## config.mk

```make
export PLATFORM = ihp-sg13g2
export DESIGN_NAME = writeback_stage
export DESIGN_NICKNAME = d
export VERILOG_FILES = /design/src/rtl/writeback_stage.sv
export SDC_FILE = /design/constraint.sdc
export NUM_CORES = 2
export LEC_CHECK = 0
export ABC_AREA = 1
export BUFFER_PORTS_ARGS = -buffer_cell sg13g2_buf_2
export CORE_AREA = 20 20 489 492
export DETAILED_ROUTE_END_ITERATION = 10
export DIE_AREA = 0 0 509 512
export HOLD_SLACK_MARGIN = 0.02
export PLACE_DENSITY = 0.72
export SLEW_MARGIN = 20
export SYNTH_ARGS = -nofsm -noshare
export SYNTH_HDL_FRONTEND = slang
export SYNTH_SLANG_ARGS = --single-unit
```

## constraint.sdc

```tcl
create_clock -name clock -period 57.3 [get_ports clock]
set_input_delay 0 -clock clock [delete_from_list [all_inputs] [get_ports clock]]
set_output_delay 0 -clock clock [all_outputs]
set_load 0.03 [all_outputs]
```

## src/rtl/writeback_stage.sv

```systemverilog
// Write-back stage of the multicycle MIPS datapath: captures the retiring result,
// commits it to the 32x32 register file one cycle later and signals fetch.
module writeback_stage (
  input  logic        clock,
  input  logic        reset,
  input  logic        stage5,
  input  logic        regWrite,
  input  logic        memToReg,
  input  logic        regDst,
  input  logic        link,
  input  logic [4:0]  rt,
  input  logic [4:0]  rd,
  input  logic [31:0] aluresult,
  input  logic [31:0] memvalue,
  input  logic [31:0] pcplus4,
  input  logic [4:0]  rsaddr,
  input  logic [4:0]  rtaddr,
  output logic [31:0] rsdata,
  output logic [31:0] rtdata,
  output logic        stage1,
  output logic [31:0] retired,
  output logic        overrun
);

  typedef enum logic {IDLE, COMMIT} state_t;

  state_t      state;
  logic [31:0] regs [32];
  logic [4:0]  l_dest;
  logic [31:0] l_data;
  logic        l_we;

  logic [4:0]  dest;
  logic [31:0] wdata;
  logic        we;

  // Destination, data and enable are resolved on the latching edge, so only the
  // resolved values are held rather than every raw control field.
  always_comb begin
    dest  = link ? 5'd31 : (regDst ? rd : rt);
    wdata = link ? pcplus4 : (memToReg ? memvalue : aluresult);
    we    = (regWrite | link) && (dest != 5'd0);
  end

  always_ff @(posedge clock or posedge reset) begin
    if (reset) begin
      state   <= IDLE;
      stage1  <= 1'b0;
      retired <= '0;
      overrun <= 1'b0;
      l_dest  <= '0;
      l_data  <= '0;
      l_we    <= 1'b0;
      for (int unsigned i = 0; i < 32; i++) regs[i] <= '0;
    end else begin
      stage1 <= 1'b0;
      case (state)
        IDLE: begin
          if (stage5) begin
            l_dest <= dest;
            l_data <= wdata;
            l_we   <= we;
            state  <= COMMIT;
          end
        end
        COMMIT: begin
          if (l_we) regs[l_dest] <= l_data;
          retired <= retired + 32'd1;
          stage1  <= 1'b1;
          state   <= IDLE;
          if (stage5) overrun <= 1'b1;
        end
        default: state <= IDLE;
      endcase
    end
  end

  // No bypass: a committed value is visible only after the committing edge.
  always_comb begin
    rsdata = regs[rsaddr];
    rtdata = regs[rtaddr];
  end

endmodule

```

Word level (Yosys, flattened, before mapping)
Cells that the tools add are included. Widths: inputs -> output; s select.

Register bits after elaboration: 1097. Bits of input ports: 123. Output and inout bits: 98.

$add $sub $neg: 1. Order comparisons: 4. Mux-type cells: 16. Bitwise operators: 5. Reduce and logical (&&, ||, !) cells: 6.

Operator list (number): $bwmux 1024 (1); $bmux 32 s5 (2); $mux 32 (7); $demux 32 s5 (1); $add 32x1->32 const B (1); $ge 6x6->1 const B (3); $not 5->6 (3); $mux 5 (2); $lt 6x1->1 const B (1); $reduce_and 2->1 (3); $reduce_bool 5->1 (1); $logic_and 1x1->1 (2); $mux 1 (2); $pmux 1 s2 (1); $not 1->1 (1); $or 1x1->1 (1).

Longest topological paths before layout
Depth after elaboration: 6. Depth in mapped cells: 13.

Worst setup path after synthesis
No wires, ideal clock.

Path type: register -> register. From: register retired[0]. To: register retired[24]. Setup time: 0.126 ns. Arrival: 1.150 ns. Required time: 57.174 ns. Path slack: 56.024 ns. Stages on the path, launching flop included: 13. Cell sequence: dfrbpq_1 -> buf_8 -> nand2_2 -> nor2_2 -> nand2_2 -> nor2_2 -> buf_8 -> nand2b_2 -> buf_8 -> nor2b_2 -> nand2_2 -> nor2_2 -> xor2_1.

Longest elaborated chain between the ends: 1.

RTL lines: start, declared (RTL line 21) `output logic [31:0] retired,`; start signal, assigned (RTL line 68) `retired <= retired + 32'd1;`; $add 32x1->32 (RTL line 68).

No other way between the ends. A chain may end at the register's enable or synchronous reset.

Worst setup path in the final report
From: input port rsaddr[2]. To: output port rsdata[26].

Longest elaborated chain between the ends: 4.

RTL lines: start, declared (RTL line 16) `input logic [4:0] rsaddr,`; $not 5->6 (not written as such) (RTL line 80) `rsdata = regs[rsaddr];`; $bmux 32 s5 (RTL line 80); $mux 32 (not written as such) (2 in a row) (RTL line 80); end, declared (RTL line 18) `output logic [31:0] rsdata,`.

No other way between the ends. The select of a mux whose other input is x is not followed.

==> summary.md <==
| Metric | Value |
|---|---|
| Status | complete, but fails checks |
| Violations in the final reports | fanout limit |
| Core region area | 220,000 um^2 |
| # setup viols final | 0 |
| Synth top area cells | dfrbpq_1 46%, o21ai_1 17%, nand2_1 8.9% |
| Clock Latency Late Sink | 0.42 ns |
| Minimum clock period | 2.91 ns |
| Flop pwr share | 0.553 |
| # rows | 124 |
| Sequential share of the synthesized area | 0.463 |
| Post-CTS Setup Bufs | 0 |
| Critical Path Fanout Max | 8 |
| Synth warn | 1 |
| CP arrival | 2.91 ns |
| Gr usage total | 0.151 |
| WL Metal2 | 139,000 um |
| # Taps | 0 |
| Filler instances | 11,900 |
| Post-synth top cells | 2,113 x o21ai_1, 1,428 x nand2_1, 1,097 x dfrbpq_1, 909 x a21oi_1, 730 x nand3_1 |
| Share of layout cells above drive strength 1 | 0.0484 |
| Clock Power Share | 0.313 |
| Min-Delay Path Class | input port to flop |
| Cell-internal power | 1.88 mW |
| Largest net degree at the start of global routing | 17 |
| Reg clk slew, reported paths | 0.02 ns |
| Clock buffer depth | 4 |
| Root buffer cell | buf_16 |
| RSZ-0062 raised after global routing | no |
| Max-slew violations | 0 |
| First-pass GRT wire length | 463,000 um |
| Die area | 261,000 um^2 |
| Switching share of power | 0.222 |
| Compound-cell area share of the yosys netlist | 0.241 |
| Vias | 64,900 |
| DRC viols | 0 |
| Post-synth top area cell | dfrbpq_1 |
| Total CTS buffers | 187 |
| MaxCap Viol Count | 0 |
| Gate power share | 0.135 |
| Metal4 wire len | 26,800 um |
| Metal3 WL post-DR | 149,000 um |
| Largest family of logic cells by synthesized area | compound AO/OA/AOI/OAI gates |
| Worst Setup SP | rsaddr[2] |
| Mapped Cells | 8,183 |
| Nets | 9,285 |
| Count of input and output buffers | 220 |
| Critical Path End Type | output port |
| Final hold slack | 0.161 ns |
| Cts repair resizes | 0 |
| Hold_sp | stage5 |
| Global route total overflow | 0 |
| Syn Std Cell Area | 116,000 um^2 |
| Chip width | 509 um |
| Dpl cells | 8,894 |
| Max-fanout violation count | 1 |
| Area Overhead vs Synth | 10.1% |
| Via/cell ratio | 7.07 |
| Xor-xnor portion of the synthesized cell area | 0.00238 |
| Count leader, synth | o21ai_1 |
| Worst Path Required | 57.30 ns |
| Mux contribution to synthesized area | 0 |
| Drt total wl | 316,000 um |
| Clk sink count | 1,097 |
| Vias in the first global route | 60,600 |
| Worst Skew | 0.0106 ns |
| CTS tree | done |
| DP Wirelength | 242,000 um |
| H-tree levels | 5 |
| Setup crit start kind | input port |
| Fin crit share | 0.0509 |
| Total iterations of the first detailed-routing run | 5 |
| Placer Congestion | 0.558 |
| Netlist cell types | 30 |
| Final hold violations | 0 |
| Post-Route Setup TNS | 0 ns |
| I/O pin cnt | 221 |
| Syn avg cell area | 14.2 um^2 |
| WS Path Type | input port to output port |
| Initial antenna violation count | 1 |
| Least-Margin Pin Slew | 0.916 ns |
| Starting Density | 0.528 |
| Post-DRT Antenna Nets | 0 |
| Die Ht | 512 um |
| Final Non-Filler Cells | 9,173 |
| Dominant synthesized flop cell | dfrbpq_1 |
| Routed wire per std cell | 34.5 um |
| R2R Path Start | state$_DFF_PP0_ |
| Relative slew slack | 0.635 |
| Top-area cell type share of the netlist area | 0.463 |
| PwrDens | 19.0 nW/um^2 |
| Synthesized-area fraction occupied by and/or/nand/nor cells | 0.179 |
| P_sw | 0.539 mW |
| Syn Nets | 8,306 |
| P_leak | 6470 nW |
| Peak supply drop | 0.545 mV |
| Initial drt markers | 5,076 |
| Fmax | 343 MHz |
| Yosys reg bits | 1,097 |
-- timing repair --
| item | in CTS | in global routing |
|---|---|---|
| hold endpoints to repair | 43 | 0 |
| hold buffers | 79 | 0 |
| endpoints found under the setup margin | 0 | 0 |
-- flip-flops by register name, indices dropped and copies added, names as in the netlist --
name / count
l_dest: 5
stage1: 1
overrun: 1
l_we: 1
regs: 1024
state: 1
l_data: 32
retired: 32
-- worst max-delay path, stage by stage --
cell and delay, ns:
buf_2 0.13, buf_1 0.28, buf_1 0.27, buf_1 0.24, buf_1 0.21, buf_1 0.18, buf_1 0.18, buf_1 0.19
buf_1 0.18, buf_1 0.18, a21oi_1 0.09, o21ai_1 0.05, o21ai_1 0.07, nand2_1 0.04, nand3_1 0.08, nand3_1 0.06
nand2_1 0.28, buf_2 0.20
-- placed cells by master, fill, tap and decap left out, types with 22 or more instances in the layout --
cell	count
buf_1	1301
a22oi_1	31
nor3_1	22
nand2b_1	218
dfrbpq_1	1097
nand3_1	730
inv_1	611
nand2_1	1428
nor2b_1	29
buf_2	220
dlygate4sd3_1	79
nor2_1	108
a21oi_1	909
buf_16	198
o21ai_1	2113
-- logic make-up (layout without fill, tap and decap cells) --
kind of cell,count (synthesis),after routing
simple gates,2578,2578
xor+xnor,19,19
compound gates,3065,3065
flops,1097,1097
other cells,0,1
buf+inv,1424,2413
-- cell type report --
cell class,instances,area [um^2],share of cell area
clock inverter,1,5.44,0.0000426
multi-input combinational,5662,48900,0.383
sequential,1097,53700,0.421
timing repair buffer,1600,12700,0.0997
antenna,1,5.44,0.0000426
inverter,614,3350,0.0262
clock buffer,198,8980,0.0703
-- through the flow --
stage	cell area (um^2)	setup slack (ns)	power, mW	util
finish	128000	54.39	2.42	0.582
global route	128000	54.25	2.49	0.582
CTS	128000	54.46	2.40	0.582
detailed placement	117000	54.49	1.65	0.535
global placement	117000	54.52	1.64	0.535
floorplan	116000	38.73	1.62	-
-- per-layer routing --
layer | vias to the layer above | part of all wire | global-route usage
Metal3 | 3692 | 0.47 | 0.259
Metal5 | - | 0.0048 | 0.00114
Metal2 | 30800 | 0.44 | 0.339
Metal4 | 103 | 0.085 | 0.0131
Metal1 | 30300 | - | -
-- final timing paths --
path	end	slack, ns	cells past startpoint
min reg2reg	regs[906]$_DFFE_PP0P_	0.29	2
max	rsdata[26]	54.39	18
min	overrun$_DFFE_PP0P_	0.16	3
min in group asynchronous	regs[320]$_DFFE_PP0P_	0.47	4
max reg2reg	regs[638]$_DFFE_PP0P_	54.42	8
max in group asynchronous	regs[25]$_DFFE_PP0P_	54.69	13
-- power by group through the flow --
stage               clock, mW  combinational (mW)  sequential (mW)
CTS                     0.749               0.318             1.34
detailed placement          0               0.311             1.34
floorplan                   0               0.229             1.39
global route            0.778               0.361             1.35
global placement            0               0.300             1.34
finish                  0.757               0.326             1.34
Power figures use the tool's default switching activity.
